### config.mk
export PLATFORM = ihp-sg13g2
export DESIGN_NAME = fifo_ram_ctrl_flat
export DESIGN_NICKNAME = d
export VERILOG_FILES = /design/src/rtl/fifo_pkg.sv /design/src/rtl/fifo_ram_ctrl_if.sv /design/src/rtl/fifo_ptr.sv /design/src/rtl/fifo_ram_ctrl.sv /design/src/flat_wrapper.sv
export SDC_FILE = /design/constraint.sdc
export NUM_CORES = 1
export LEC_CHECK = 0
export BUFFER_PORTS_ARGS = -buffer_cell sg13g2_buf_2
export CORE_MARGIN = 25
export CORE_UTILIZATION = 37
export CTS_CLUSTER_DIAMETER = 200
export CTS_CLUSTER_SIZE = 4
export DETAILED_ROUTE_END_ITERATION = 8
export PLACE_DENSITY = 0.69
export SETUP_SLACK_MARGIN = 0.1
export SYNTH_ARGS = -nofsm -noshare
export SYNTH_HDL_FRONTEND = slang
export SYNTH_HIERARCHICAL = 1
export SYNTH_SLANG_ARGS = --single-unit
### constraint.sdc
create_clock -name clk -period 2.56 [get_ports clk]
set_clock_uncertainty 0.05 [all_clocks]
set_input_delay 0.384 -clock clk [delete_from_list [all_inputs] [get_ports clk]]
set_output_delay 0.384 -clock clk [all_outputs]
set_load 0.05 [all_outputs]
### src/rtl/fifo_pkg.sv
// Shared defaults and occupancy state type for the FIFO pointer/flag controller.
package fifo_pkg;
    localparam int DEF_DEPTH    = 16;
    localparam int DEF_ADDR_W   = 4;
    localparam int DEF_AF_LEVEL = 14;
    localparam int DEF_AE_LEVEL = 2;

    typedef enum logic [1:0] {
        ST_EMPTY   = 2'd0,
        ST_PARTIAL = 2'd1,
        ST_FULL    = 2'd2
    } occ_state_t;
endpackage

### src/rtl/fifo_ram_ctrl_if.sv
// Producer/consumer handshake plus RAM control and status bundle for fifo_ram_ctrl.
interface fifo_ram_ctrl_if
    import fifo_pkg::*;
#(
    parameter int ADDR_W = DEF_ADDR_W
);
    logic              push;
    logic              pop;
    logic              clr_err;
    logic              ram_we;
    logic              ram_re;
    logic [ADDR_W-1:0] ram_wr_addr;
    logic [ADDR_W-1:0] ram_rd_addr;
    logic              rd_valid;
    logic [ADDR_W:0]   count;
    logic              full;
    logic              empty;
    logic              almost_full;
    logic              almost_empty;
    logic              overflow;
    logic              underflow;

    modport master (
        output push, pop, clr_err,
        input  ram_we, ram_re, ram_wr_addr, ram_rd_addr, rd_valid, count,
               full, empty, almost_full, almost_empty, overflow, underflow
    );

    modport slave (
        input  push, pop, clr_err,
        output ram_we, ram_re, ram_wr_addr, ram_rd_addr, rd_valid, count,
               full, empty, almost_full, almost_empty, overflow, underflow
    );
endinterface

### src/rtl/fifo_ptr.sv
// Modulo-2**ADDR_W address pointer with increment enable; wraps naturally.
module fifo_ptr #(
    parameter int ADDR_W = 4
) (
    input  logic              clk,
    input  logic              rst,
    input  logic              inc,
    output logic [ADDR_W-1:0] ptr
);
    always_ff @(posedge clk or posedge rst) begin
        if (rst) begin
            ptr <= '0;
        end else if (inc) begin
            ptr <= ptr + 1'b1;
        end
    end
endmodule

### src/rtl/fifo_ram_ctrl.sv
// Pointer/flag controller driving a synchronous dual-port RAM as a FIFO.
//   state      | meaning
//   ST_EMPTY   | count == 0, pops rejected
//   ST_PARTIAL | 0 < count < DEPTH
//   ST_FULL    | count == DEPTH, pointers equal, pushes rejected
module fifo_ram_ctrl
    import fifo_pkg::*;
#(
    parameter int DEPTH    = DEF_DEPTH,
    parameter int ADDR_W   = DEF_ADDR_W,
    parameter int AF_LEVEL = DEF_AF_LEVEL,
    parameter int AE_LEVEL = DEF_AE_LEVEL
) (
    input  logic          clk,
    input  logic          rst,
    fifo_ram_ctrl_if.slave bus
);
    localparam logic [ADDR_W:0] CNT_MAX = (ADDR_W + 1)'(DEPTH);
    localparam logic [ADDR_W:0] CNT_AF  = (ADDR_W + 1)'(AF_LEVEL);
    localparam logic [ADDR_W:0] CNT_AE  = (ADDR_W + 1)'(AE_LEVEL);

    logic [ADDR_W-1:0] wr_ptr;
    logic [ADDR_W-1:0] rd_ptr;
    logic              wr_acc;
    logic              rd_acc;
    logic [ADDR_W:0]   count_q;
    logic [ADDR_W:0]   count_d;
    occ_state_t        state_q;
    occ_state_t        state_d;
    logic              af_q;
    logic              ae_q;
    logic              ovf_q;
    logic              unf_q;
    logic              rdv_q;
    logic              full;
    logic              empty;

    assign full  = (state_q == ST_FULL);
    assign empty = (state_q == ST_EMPTY);

    // RAM strobes are held off while reset is asserted, even with requests pending.
    assign wr_acc = bus.push & ~full  & ~rst;
    assign rd_acc = bus.pop  & ~empty & ~rst;

    fifo_ptr #(.ADDR_W(ADDR_W)) u_wr_ptr (
        .clk (clk),
        .rst (rst),
        .inc (wr_acc),
        .ptr (wr_ptr)
    );

    fifo_ptr #(.ADDR_W(ADDR_W)) u_rd_ptr (
        .clk (clk),
        .rst (rst),
        .inc (rd_acc),
        .ptr (rd_ptr)
    );

    always_comb begin
        count_d = count_q;
        case ({wr_acc, rd_acc})
            2'b10:   count_d = count_q + 1'b1;
            2'b01:   count_d = count_q - 1'b1;
            default: count_d = count_q;
        endcase
    end

    always_comb begin
        state_d = state_q;
        case (state_q)
            ST_EMPTY: begin
                if (wr_acc) state_d = ST_PARTIAL;
            end
            ST_PARTIAL: begin
                if (count_d == CNT_MAX)  state_d = ST_FULL;
                else if (count_d == '0)  state_d = ST_EMPTY;
            end
            ST_FULL: begin
                if (rd_acc) state_d = ST_PARTIAL;
            end
            default: state_d = ST_EMPTY;
        endcase
    end

    always_ff @(posedge clk or posedge rst) begin
        if (rst) begin
            state_q <= ST_EMPTY;
            count_q <= '0;
            af_q    <= 1'b0;
            ae_q    <= 1'b1;
            ovf_q   <= 1'b0;
            unf_q   <= 1'b0;
            rdv_q   <= 1'b0;
        end else begin
            state_q <= state_d;
            count_q <= count_d;
            af_q    <= (count_d >= CNT_AF);
            ae_q    <= (count_d <= CNT_AE);
            // A new error in the clearing cycle wins over clr_err.
            ovf_q   <= (bus.push & full)  | (ovf_q & ~bus.clr_err);
            unf_q   <= (bus.pop  & empty) | (unf_q & ~bus.clr_err);
            rdv_q   <= rd_acc;
        end
    end

    assign bus.ram_we       = wr_acc;
    assign bus.ram_re       = rd_acc;
    assign bus.ram_wr_addr  = wr_ptr;
    assign bus.ram_rd_addr  = rd_ptr;
    assign bus.rd_valid     = rdv_q;
    assign bus.count        = count_q;
    assign bus.full         = full;
    assign bus.empty        = empty;
    assign bus.almost_full  = af_q;
    assign bus.almost_empty = ae_q;
    assign bus.overflow     = ovf_q;
    assign bus.underflow    = unf_q;
endmodule
### src/flat_wrapper.sv
// flat-port wrapper written by rule: the top's interface ports become plain ports
module fifo_ram_ctrl_flat import fifo_pkg::*;
#(
    parameter int DEPTH    = DEF_DEPTH,
    parameter int ADDR_W   = DEF_ADDR_W,
    parameter int AF_LEVEL = DEF_AF_LEVEL,
    parameter int AE_LEVEL = DEF_AE_LEVEL
)
  (clk, rst, bus_push, bus_pop, bus_clr_err, bus_ram_we, bus_ram_re, bus_ram_wr_addr, bus_ram_rd_addr, bus_rd_valid, bus_count, bus_full, bus_empty, bus_almost_full, bus_almost_empty, bus_overflow, bus_underflow);
  fifo_ram_ctrl_if #(.ADDR_W(ADDR_W)) bus_i ();
  input  logic clk;
  input  logic rst;
  input wire logic [$bits(bus_i.push)-1:0] bus_push;
  input wire logic [$bits(bus_i.pop)-1:0] bus_pop;
  input wire logic [$bits(bus_i.clr_err)-1:0] bus_clr_err;
  output wire logic [$bits(bus_i.ram_we)-1:0] bus_ram_we;
  output wire logic [$bits(bus_i.ram_re)-1:0] bus_ram_re;
  output wire logic [$bits(bus_i.ram_wr_addr)-1:0] bus_ram_wr_addr;
  output wire logic [$bits(bus_i.ram_rd_addr)-1:0] bus_ram_rd_addr;
  output wire logic [$bits(bus_i.rd_valid)-1:0] bus_rd_valid;
  output wire logic [$bits(bus_i.count)-1:0] bus_count;
  output wire logic [$bits(bus_i.full)-1:0] bus_full;
  output wire logic [$bits(bus_i.empty)-1:0] bus_empty;
  output wire logic [$bits(bus_i.almost_full)-1:0] bus_almost_full;
  output wire logic [$bits(bus_i.almost_empty)-1:0] bus_almost_empty;
  output wire logic [$bits(bus_i.overflow)-1:0] bus_overflow;
  output wire logic [$bits(bus_i.underflow)-1:0] bus_underflow;
  assign bus_i.push = bus_push;
  assign bus_i.pop = bus_pop;
  assign bus_i.clr_err = bus_clr_err;
  assign bus_ram_we = bus_i.ram_we;
  assign bus_ram_re = bus_i.ram_re;
  assign bus_ram_wr_addr = bus_i.ram_wr_addr;
  assign bus_ram_rd_addr = bus_i.ram_rd_addr;
  assign bus_rd_valid = bus_i.rd_valid;
  assign bus_count = bus_i.count;
  assign bus_full = bus_i.full;
  assign bus_empty = bus_i.empty;
  assign bus_almost_full = bus_i.almost_full;
  assign bus_almost_empty = bus_i.almost_empty;
  assign bus_overflow = bus_i.overflow;
  assign bus_underflow = bus_i.underflow;
  fifo_ram_ctrl #(.DEPTH(DEPTH), .ADDR_W(ADDR_W), .AF_LEVEL(AF_LEVEL), .AE_LEVEL(AE_LEVEL)) u_core (.clk(clk), .rst(rst), .bus(bus_i));
endmodule
**Word level (Yosys, flattened, before mapping)**

Cells that the tools add are included.
Widths: inputs -> output; s select.

- Reductions and logical operators: 3
- Magnitude comparators: 2
- Multiplexer cells: 6
- Add/subtract/negate cells: 4
- Equality and inequality tests: 8
- Bitwise gates (word level): 14

Operator list:

| operator | count |
|---|---|
| $pmux 5 s2 | 1 |
| $add 4x1->4 const B | 2 |
| $and 1x1->1 | 8 |
| $mux 2 | 4 |
| $pmux 2 s3 | 1 |
| $add 5x1->5 const B | 1 |
| $eq 5x5->1 const B | 1 |
| $ge 5x4->1 const B | 1 |
| $le 5x2->1 const B | 1 |
| $logic_not 5->1 | 1 |
| $sub 5x1->5 const B | 1 |
| $eq 2x1->1 const B | 2 |
| $eq 2x2->1 const B | 2 |
| $ne 2x1->1 const B | 2 |
| $not 1->1 | 4 |
| $ne 3x1->1 const B | 1 |
| $reduce_and 3->1 | 1 |
| $logic_not 2->1 | 1 |
| $or 1x1->1 | 2 |

- Logic and storage cells: 46
- Flip-flop bits (word level): 20
- Output and inout bits: 22
- Bits of input ports: 5

**Depth between registers and ports, before layout**

Gate-level depths: netlist of run 1.

- Word-level depth: 10
- Mapped depth: 8
- Depth with buffers taken out: 7

**Hierarchy**

The synthesis of run 1 kept the hierarchy.

Modules (own cells, without submodules):

| module | sequential area each (µm²) | times used | cells an instance | area each (µm²) |
|---|---|---|---|---|
| fifo_ram_ctrl | 587.9 | 1 | 82 | 1300.7 |
| fifo_ptr | 196.0 | 2 | 12 | 286.7 |

**Worst setup path after synthesis of run 1**

No wires, ideal clock.

- Kind: input -> register
- Start point: input port rst
- End point: register u_core.ae_q, in the netlist u_core/bus.almost_empty
- Library setup time: 0.124 ns
- Buffers on the path: 0
- Required time: 2.386 ns
- Data arrival time: 1.502 ns
- Stages on the path: 6
- Slack: 0.884 ns
- Path through: nand2b_2 -> nor2_1 -> a22oi_1 -> o21ai_1 -> nand2_1 -> or4_1

- Cells in the longest elaborated chain, start to end: 5
- Elaborated cells on any way between the ends: 7
- Those cells by class: 1 x order compare; 2 x eq/ne; 1 x mux; 3 x bitwise

RTL lines:

| element | RTL line | text |
|---|---|---|
| start: declaration | flat_wrapper.sv:12 | `input logic rst;` |
| $not 1->1 (*) | fifo_ram_ctrl.sv:43 | `assign rd_acc = bus.pop & ~empty & ~rst;` |
| $and 1x1->1 (*) | fifo_ram_ctrl.sv:43 |  |
| via bus_ram_re | flat_wrapper.sv:17 | `output wire logic [$bits(bus_i.ram_re)-1:0] bus_ram_re;` |
| $eq 2x1->1 / $eq 2x2->1 (equally long branches) | fifo_ram_ctrl.sv:61 | `case ({wr_acc, rd_acc})` |
| $pmux 5 s2 (*) | fifo_ram_ctrl.sv:61 |  |
| via u_core.count_d[2] | fifo_ram_ctrl.sv:27 | `logic [ADDR_W:0] count_d;` |
| $le 5x2->1 (*) | fifo_ram_ctrl.sv:98 | `ae_q <= (count_d <= CNT_AE);` |
| end signal: assignment | fifo_ram_ctrl.sv:98 |  |
| end: declaration | fifo_ram_ctrl.sv:31 | `logic ae_q;` |

The timed path passes the listed nets; every way through them passes the cells marked *.
A chain may end at the register's enable or synchronous reset.

**Worst setup path after layout of run 1**

- Start point: register u_core.state_q[0]
- End point: output port bus_ram_re

- Cells in the longest elaborated chain, start to end: 4

RTL lines:

| element | RTL line | text |
|---|---|---|
| start: declaration | fifo_ram_ctrl.sv:28 | `occ_state_t state_q;` |
| start signal: assignment | fifo_ram_ctrl.sv:95 | `state_q <= state_d;` |
| $logic_not 2->1 | fifo_ram_ctrl.sv:39 | `assign empty = (state_q == ST_EMPTY);` |
| $not 1->1 | fifo_ram_ctrl.sv:43 |  |
| $and 1x1->1 (2 in series) | fifo_ram_ctrl.sv:43 |  |
| end: declaration | flat_wrapper.sv:17 |  |

No other way between the ends.

==> run summary, run 1 <==
For the area occupied by registers, the log shows 980 um2. The tools report the count of mapped cells out of synthesis as 106. Routability-driven placement finished with a final weighted congestion of 0.535.

The tools report the total leakage power as 172 nW. The routed design uses 47 um of Metal4 wire. The inserted tap cell count is 0. The final routed wire length divided by cell count came out at 25.7 um. The worst relative slew slack is 0.889, and the count of pins over their slew limit is 0. The total number of placement rows came out at 18. Of all nets on the critical path, the largest fanout is 7.

STA puts the critical path data required time at 2.13 ns. The class of the worst hold path is reg2reg. The horizontal extent of the die came out at 121 um. The tools report the endpoint kind of the worst setup timing path as an output port. The run gives 0.0353 as the total routing usage reported by global routing. The most critical setup path has its startpoint at u_core/state_q[0]. The worst vdd rail ir drop is 4000 uV. Number of synthesized register bits: 20. The slew at the pin closest to its max-slew limit was 0.278 ns; the max-fanout violation count was 0.

The clock tree synthesis step divided the H-tree into 2 levels. TritonCTS built the clock tree. The growth of design area from synthesis to finish works out to 16.4%. The boundary pin count came out at 27. Measured along the y axis, the die boundary spans 121 um. The residual overflow from global routing was 0; the final number of setup-violating endpoints was 0.

The launch instance of the worst min-delay path is u_core/u_wr_ptr/ptr[3]. The leading area contributor after synthesis was dfrbpq_1. Summed over all layers, the routed wires come to 3.58 mm. The arrival time at the worst endpoint was 1.18 ns; the vias per cell was 6.06. The terminating pin of the worst hold path was u_core/u_wr_ptr/ptr[3]. Count of maximum capacitance violations: 0.

The first routing iteration left 40 violations. The post-synthesis cell type count came out at 32. The run gives 843 as the number of global-route vias before repair. The routed design could run at a clock period as short as 1.61 ns. The launch instance of the worst register-to-register path is u_core/state_q[0].

Setup repair after global routing left no endpoint under its margin. The worst hold path cell count was 1. The count of endpoints failing hold in the final timing report is 0. Synthesized area per cell: 17.7 um2. Critical path class: reg2out. The tools report the routed length on Metal3 as 1.46 mm. Combined area of all synthesized cells: 1870 um2. The run finished with clean final reports. The maximum clock insertion buffer count was 2; the fmax was 0.620 GHz.

The Yosys step of the flow raised 6 warnings. In this run, post-CTS hold repair placed 0 buffers. Post-CTS repair changed the size of 0 cells.

Detailed placement ended at an HPWL of 2.91 mm. The slack of the worst reg-to-reg path was 1.07 ns. The area share of the largest cell type after synthesis came out at 0.523.

The logic depth of the worst register-to-register path was 8; the wire length on Metal2 was 2.07 mm. After clock tree synthesis, the clock-pin slew on the worst setup and hold paths is 0.04 ns. The repair_antennas step left the layout with diodes totalling 0.

When the netlist entered floorplanning its net count stood at 111. For the area of the die, the log shows 14700 um2. Fill cells in the final layout number 302.

Input and output buffers added on the ports amount to 26. Ranked by total cell area, the synthesized netlist is headed by dfrbpq_1, xnor2_1, inv_1. In this run the critical register-to-register path is captured at u_core/bus.almost_empty. Post-route clock period utilization: 0.630.

The number of nets at the end of the flow came out at 146. The logs give 0 ns for the total negative slack for setup checks and 5.46 mm for the global-route wire length before repair. In this run the remaining antenna-violating nets after routing total 0. In this run the standard cell core region covers 4800 um2. The number of antenna violations at the first check in global routing came out at 0. STA classifies the critical path startpoint as a flip-flop. The multi-input combinational cells in the finished layout cover a total of 800 um2. The TritonCTS sink count was 20; the remaining design rule violation count was 0. Clock latency on the worst-skew pair, taken at its later pin, is 0.19 ns. The sequential cell area fraction in the yosys report came out at 0.523. The tools report the iteration count of the initial detailed-routing pass as 4. The share of post-route cells with drive strength above 1 was 0.288; the overall via count from detail_route was 843. The cell sitting at the root of the clock tree is a buf_4.

The cell area power density is 636 nW/um2. The pin count of the biggest net entering global routing came out at 9. In this run, CTS created clock tree buffers numbering 5.

The initial cell density of the core was 0.390. Pre-CTS worst setup slack: 0.976 ns. Setup slack on the critical path of the routed design comes to 0.948 ns.

The buffers inserted during post-CTS setup optimization was 0.
state kept, by name, indices dropped and copies added, names as in the netlist:
signal,flops
u_core/u_rd_ptr/ptr,4
u_core/bus.overflow,1
u_core/state_q,2
u_core/u_wr_ptr/ptr,4
u_core/bus.almost_full,1
u_core/bus.count,5
u_core/bus.rd_valid,1
u_core/bus.almost_empty,1
u_core/bus.underflow,1
layout make-up:
cell class | count | share of cell area
Clock buffer | 5 | 0.0333
Inverter | 12 | 0.0324
Multi-Input combinational cell | 73 | 0.367
Sequential cell | 20 | 0.449
Timing Repair Buffer | 29 | 0.118
synth_stat cells:
cell type / n
nor2b_1: 4
mux2_1: 1
a221oi_1: 1
a21oi_2: 1
or4_1: 3
or2_1: 1
and3_1: 1
o21ai_1: 5
inv_1: 11
xnor2_1: 8
a21oi_1: 4
or3_1: 1
nor3_2: 1
nand2_1: 7
or2_2: 2
a22oi_1: 5
dfrbpq_1: 20
nand2b_1: 1
nor2_1: 3
a21o_1: 1
nand2_2: 1
nand2b_2: 1
or3_2: 1
buf_8: 1
and2_1: 1
inv_4: 1
nand3_1: 6
nand4_1: 3
nand3b_1: 1
nor3_1: 4
and2_2: 1
xor2_1: 4
worst max-delay path by stage:
| stage | to | slack, ns | cells after the start |
|---|---|---|---|
| floorplan | u_core/bus.almost_empty | 0.88 | 6 |
| detailed placement | u_core/bus.almost_empty | 0.98 | 7 |
| finish | bus_ram_re | 0.95 | 5 |
| global route | bus_ram_re | 0.79 | 5 |
| global placement | u_core/bus.almost_empty | 1.01 | 7 |
| CTS | bus_ram_re | 0.93 | 5 |
placed cells by master (no fill, tap or decap), types with 2 or more instances in the layout:
cell and n:
inv_1 11, xor2_1 4, nand4_1 3, dfrbpq_1 20, nor2_1 3, buf_4 5, or4_1 3, nor3_1 4
o21ai_1 5, buf_2 26, or2_2 2, nor2b_1 4, xnor2_1 8, nand3_1 6, buf_1 3, nand2_1 7
a21oi_1 4, a22oi_1 5
layer usage:
layer / track usage / part of all wire / vias up
Metal1: - / - / 449
Metal3: 0.0524 / 0.41 / 13
Metal2: 0.0935 / 0.58 / 381
Metal5: 0 / 0 / -
Metal4: 0 / 0.013 / 0
kinds of logic (layout without fill, tap and decap cells):
family	count (synthesis)	count (layout)	synth area share
AO/OA/AOI/OAI	17	17	0.0948
AND/OR/NAND/NOR	43	43	0.229
XOR/XNOR	12	12	0.0929
buffers and inverters	13	46	0.0503
flip-flops	20	20	0.523
multiplexers	1	1	0.00968
worst max-delay path, stage by stage (launching register included):
cell and delay (ns):
dfrbpq_1 0.21, buf_1 0.15, or2_2 0.13, inv_4 0.04
nor2_1 0.23, buf_2 0.23
where the power goes:
part,internal (mW),switching (mW),total (mW)
Clock,0.0716,0.0625,0.134
Sequential,0.607,0.0825,0.689
Combinational,0.177,0.386,0.563
Total,0.855,0.531,1.39
through the flow:
step / std cells / power (mW) / area, um2 / hold slack, ns / utilization
6_report: 139 / 1.39 / 2180 / 0.233 / 0.454
2_1_floorplan: 106 / 1.10 / 1870 / 0.305 / -
5_1_grt: 139 / 1.46 / 2180 / 0.249 / 0.454
4_1_cts: 139 / 1.40 / 2180 / 0.236 / 0.454
3_5_place_dp: 134 / 1.27 / 2110 / 0.223 / 0.439
3_3_place_gp: 134 / 1.25 / 2110 / 0.222 / 0.439
(Power assumes the default switching activity.)
==> inputs of run 2 (changes only) <==
--- a/config.mk
+++ b/config.mk
@@ -11,7 +11,7 @@
 export CTS_CLUSTER_DIAMETER = 200
 export CTS_CLUSTER_SIZE = 4
 export DETAILED_ROUTE_END_ITERATION = 8
-export PLACE_DENSITY = 0.69
+export PLACE_DENSITY = 0.71
 export SETUP_SLACK_MARGIN = 0.1
 export SYNTH_ARGS = -nofsm -noshare
 export SYNTH_HDL_FRONTEND = slang
==> constraint.sdc (replaced) <==
create_clock -name clk -period 1.3 [get_ports clk]
set_clock_uncertainty 0.05 [all_clocks]
set_input_delay 0.195 -clock clk [delete_from_list [all_inputs] [get_ports clk]]
set_output_delay 0.195 -clock clk [all_outputs]
set_load 0.05 [all_outputs]
==> run 2 against run 1 <==
Hold slack worse by 0.052 ns. Register-to-register slack worse by 1.1 ns. Global-route usage up 0.37 points. Largest cell class unchanged. Non-clock buffer count up 19. Sequential share of layout area down 4.3 points. Highest routed layer unchanged. Cell count up 16%. Critical path depth up 2. Total power up 110%.
==> run summary, run 2 (synthesized netlist as in run 1, its figures left out) <==
Measured along the x axis, the die boundary spans 121 um. The layer carrying the most global-route usage was Metal2. Data on the critical path arrives at its endpoint at 1.32 ns.

The number of global-route vias before repair is 921. The worst-case IR drop observed on VDD is 8910 uV. The share of post-route cells with drive strength above 1 was 0.317; the slack of the worst reg-to-reg path was 0.001 ns.

The critical path is of the reg2reg type. The run gives 0.390 as the initial cell density of the core. The kind of launch point of the worst setup path was a flip-flop. For the pin count of the biggest net entering global routing, the log shows 9. Clock root buffer master: buf_4.

For the count of pins over their slew limit, the log shows 0. The first detailed-routing pass ran for 4 iterations. The total overflow left after global routing is 0. The run finished with clean final reports.

TritonCTS created 5 clock buffers. For the count of endpoints failing hold in the final timing report, the log shows 0. The post-route clock period utilization is 0.999. The path with the worst hold slack has its endpoint at u_core/bus.overflow.

The launch instance of the worst min-delay path was bus_push. The tools report the pre-CTS worst setup slack as -0.0271 ns. The routability congestion estimate from global placement came out at 0.561. Counting along the longest clock path gives a buffer depth of 2. After layout, the minimum clock period comes to 1.30 ns. The launch instance of the worst register-to-register path is u_core/state_q[0]. The required time of the critical path is 1.32 ns, and the global-route wire length before repair is 6.05 mm.

The net count of the finished layout is 165. The number of buffer cells added on primary ports came out at 26. The detailed placer's ending HPWL is 3.05 mm. Worst relative slew slack: 0.908. Along the worst hold path, the cell count comes to 3. The boundary pin count is 27, and the Metal2 track utilization from global routing is 0.103. The total number of placement rows was 18.

The tools report the final-layout worst hold slack as 0.182 ns. After detailed routing, the average wire length per cell comes to 23.6 um. For this design the ratio of total power to cell area is 1210 nW/um2. Setup repair after global routing could not meet its margin everywhere. Clock tree synthesis found a total of 20 sinks. The floorplan step set the die height to 121 um. The tools report the count of maximum capacitance violations as 0. TritonCTS built the clock tree. After detailed routing, the number of remaining DRC violations is 0. The max-fanout violation count was 0; the floorplan core area was 4800 um2. In this run the critical register-to-register path is captured at u_core/bus.almost_full. The tools report the inserted tap cell count as 0.

Global-route Metal4 utilization: 0. Static timing analysis puts the maximum clock frequency at 0.770 GHz. The Metal3 usage was 0.0579.

For the overall via count from detail_route, the log shows 929. Leaving out fill and tap cells, the most frequent cell in the layout is buf_2. The final non-filler cell total was 161. The tools report the endpoint kind of the worst setup timing path as a flip-flop.

The number of placed instances, taps included came out at 146. After the first detailed-routing iteration, the DRC count stood at 35. Clock latency on the worst-skew pair, taken at its later pin, is 0.19 ns. The vias per cell was 5.77; the number of flip-flops in the largest register was 5. The run gives 159 nW as the total leakage power.

For the number of antenna violations at the first check in global routing, the log shows 0. Clock-pin slew was measured on the worst setup and hold paths at 0.04 ns. Of all nets on the critical path, the largest fanout is 3.

CTS built an H-tree with a depth of 2. For the worst flop-to-flop path, the logic depth is 7. For the pin with the worst max-slew slack, the measured transition is 0.230 ns. Wires add up to 3.79 mm.

Once detail routing completed, the nets flagged for antenna violations numbered 0. Setup violations remaining at the end of the flow were counted as 0. Setup slack closes at 0.00131 ns. Class of the worst hold path: in2reg. For the total routing usage reported by global routing, the log shows 0.0390. The library cells used most frequently in the layout, excluding fill and tap cells, are buf_2, buf_1, dfrbpq_1, inv_1, xnor2_1. The tools report the area of the die as 14700 um2. The number of antenna diodes in the final layout is 0.

Relative to the synthesized area, the layout overhead comes to 29.5%.
==> run 2: area by class of cell <==
cell class / instances / area (um2)
Sequential cell: 20 / 985
Timing Repair Buffer: 48 / 452
Multi-Input combinational cell: 73 / 818
Clock buffer: 8 / 94.3
Fill cell: 294 / 2370
Inverter: 12 / 78.0
==> run 2: critical path, cell delays in order, from the launching register on <==
cell and delay (ns):
dfrbpq_2 0.20, buf_8 0.08, and2_2 0.08, or3_2 0.20, or4_1 0.23, a21oi_2 0.07
xor2_1 0.15, a21o_1 0.13
==> run 2: per-stage QoR <==
| stage | power [mW] | instance area (um2) | TNS, ns | util |
|---|---|---|---|---|
| 5_1_grt | 3.11 | 2430 | -0.190 | 0.506 |
| 3_3_place_gp | 2.55 | 2220 | 0 | 0.462 |
| 6_report | 2.95 | 2430 | 0 | 0.506 |
| 4_1_cts | 2.94 | 2370 | -0.00398 | 0.494 |
| 2_1_floorplan | 2.20 | 1900 | -0.0127 | - |
| 3_5_place_dp | 2.57 | 2220 | -0.0560 | 0.462 |
==> run 2: worst max-delay path by stage <==
stage,start,endpoint,slack (ns),cells after the start
2_1_floorplan,u_core/state_q[0],u_core/bus.almost_empty,-0.01,8
3_3_place_gp,rst,u_core/state_q[1],0.01,8
3_5_place_dp,rst,u_core/state_q[1],-0.03,8
4_1_cts,u_core/state_q[0],u_core/bus.almost_full,-0.004,7
5_1_grt,u_core/state_q[0],u_core/bus.almost_full,-0.07,7
6_report,u_core/state_q[0],u_core/bus.almost_full,0.001,7
==> run 2: report_power, final <==
group          internal (mW)  switching [mW]
clock                  0.167           0.139
combinational          0.457           0.837
sequential              1.20           0.146
total                   1.83            1.12
==> run 2: per-layer routing <==
metal / wire length (um) / part of all wire / vias up
Metal4: 50 / 0.013 / 0
Metal1: - / - / 488
Metal3: 1630 / 0.43 / 16
Metal5: 0 / 0 / -
Metal2: 2120 / 0.56 / 425
==> run 2: what timing repair did <==
| item | in CTS | in global routing |
|---|---|---|
| setup buffers | 3 | 4 |
| hold buffers | 0 | 0 |
| endpoints found under the setup margin | 4 | 8 |
| pin swaps | 7 | 2 |
| resized for setup | 7 | 5 |
| gates cloned | 0 | 0 |
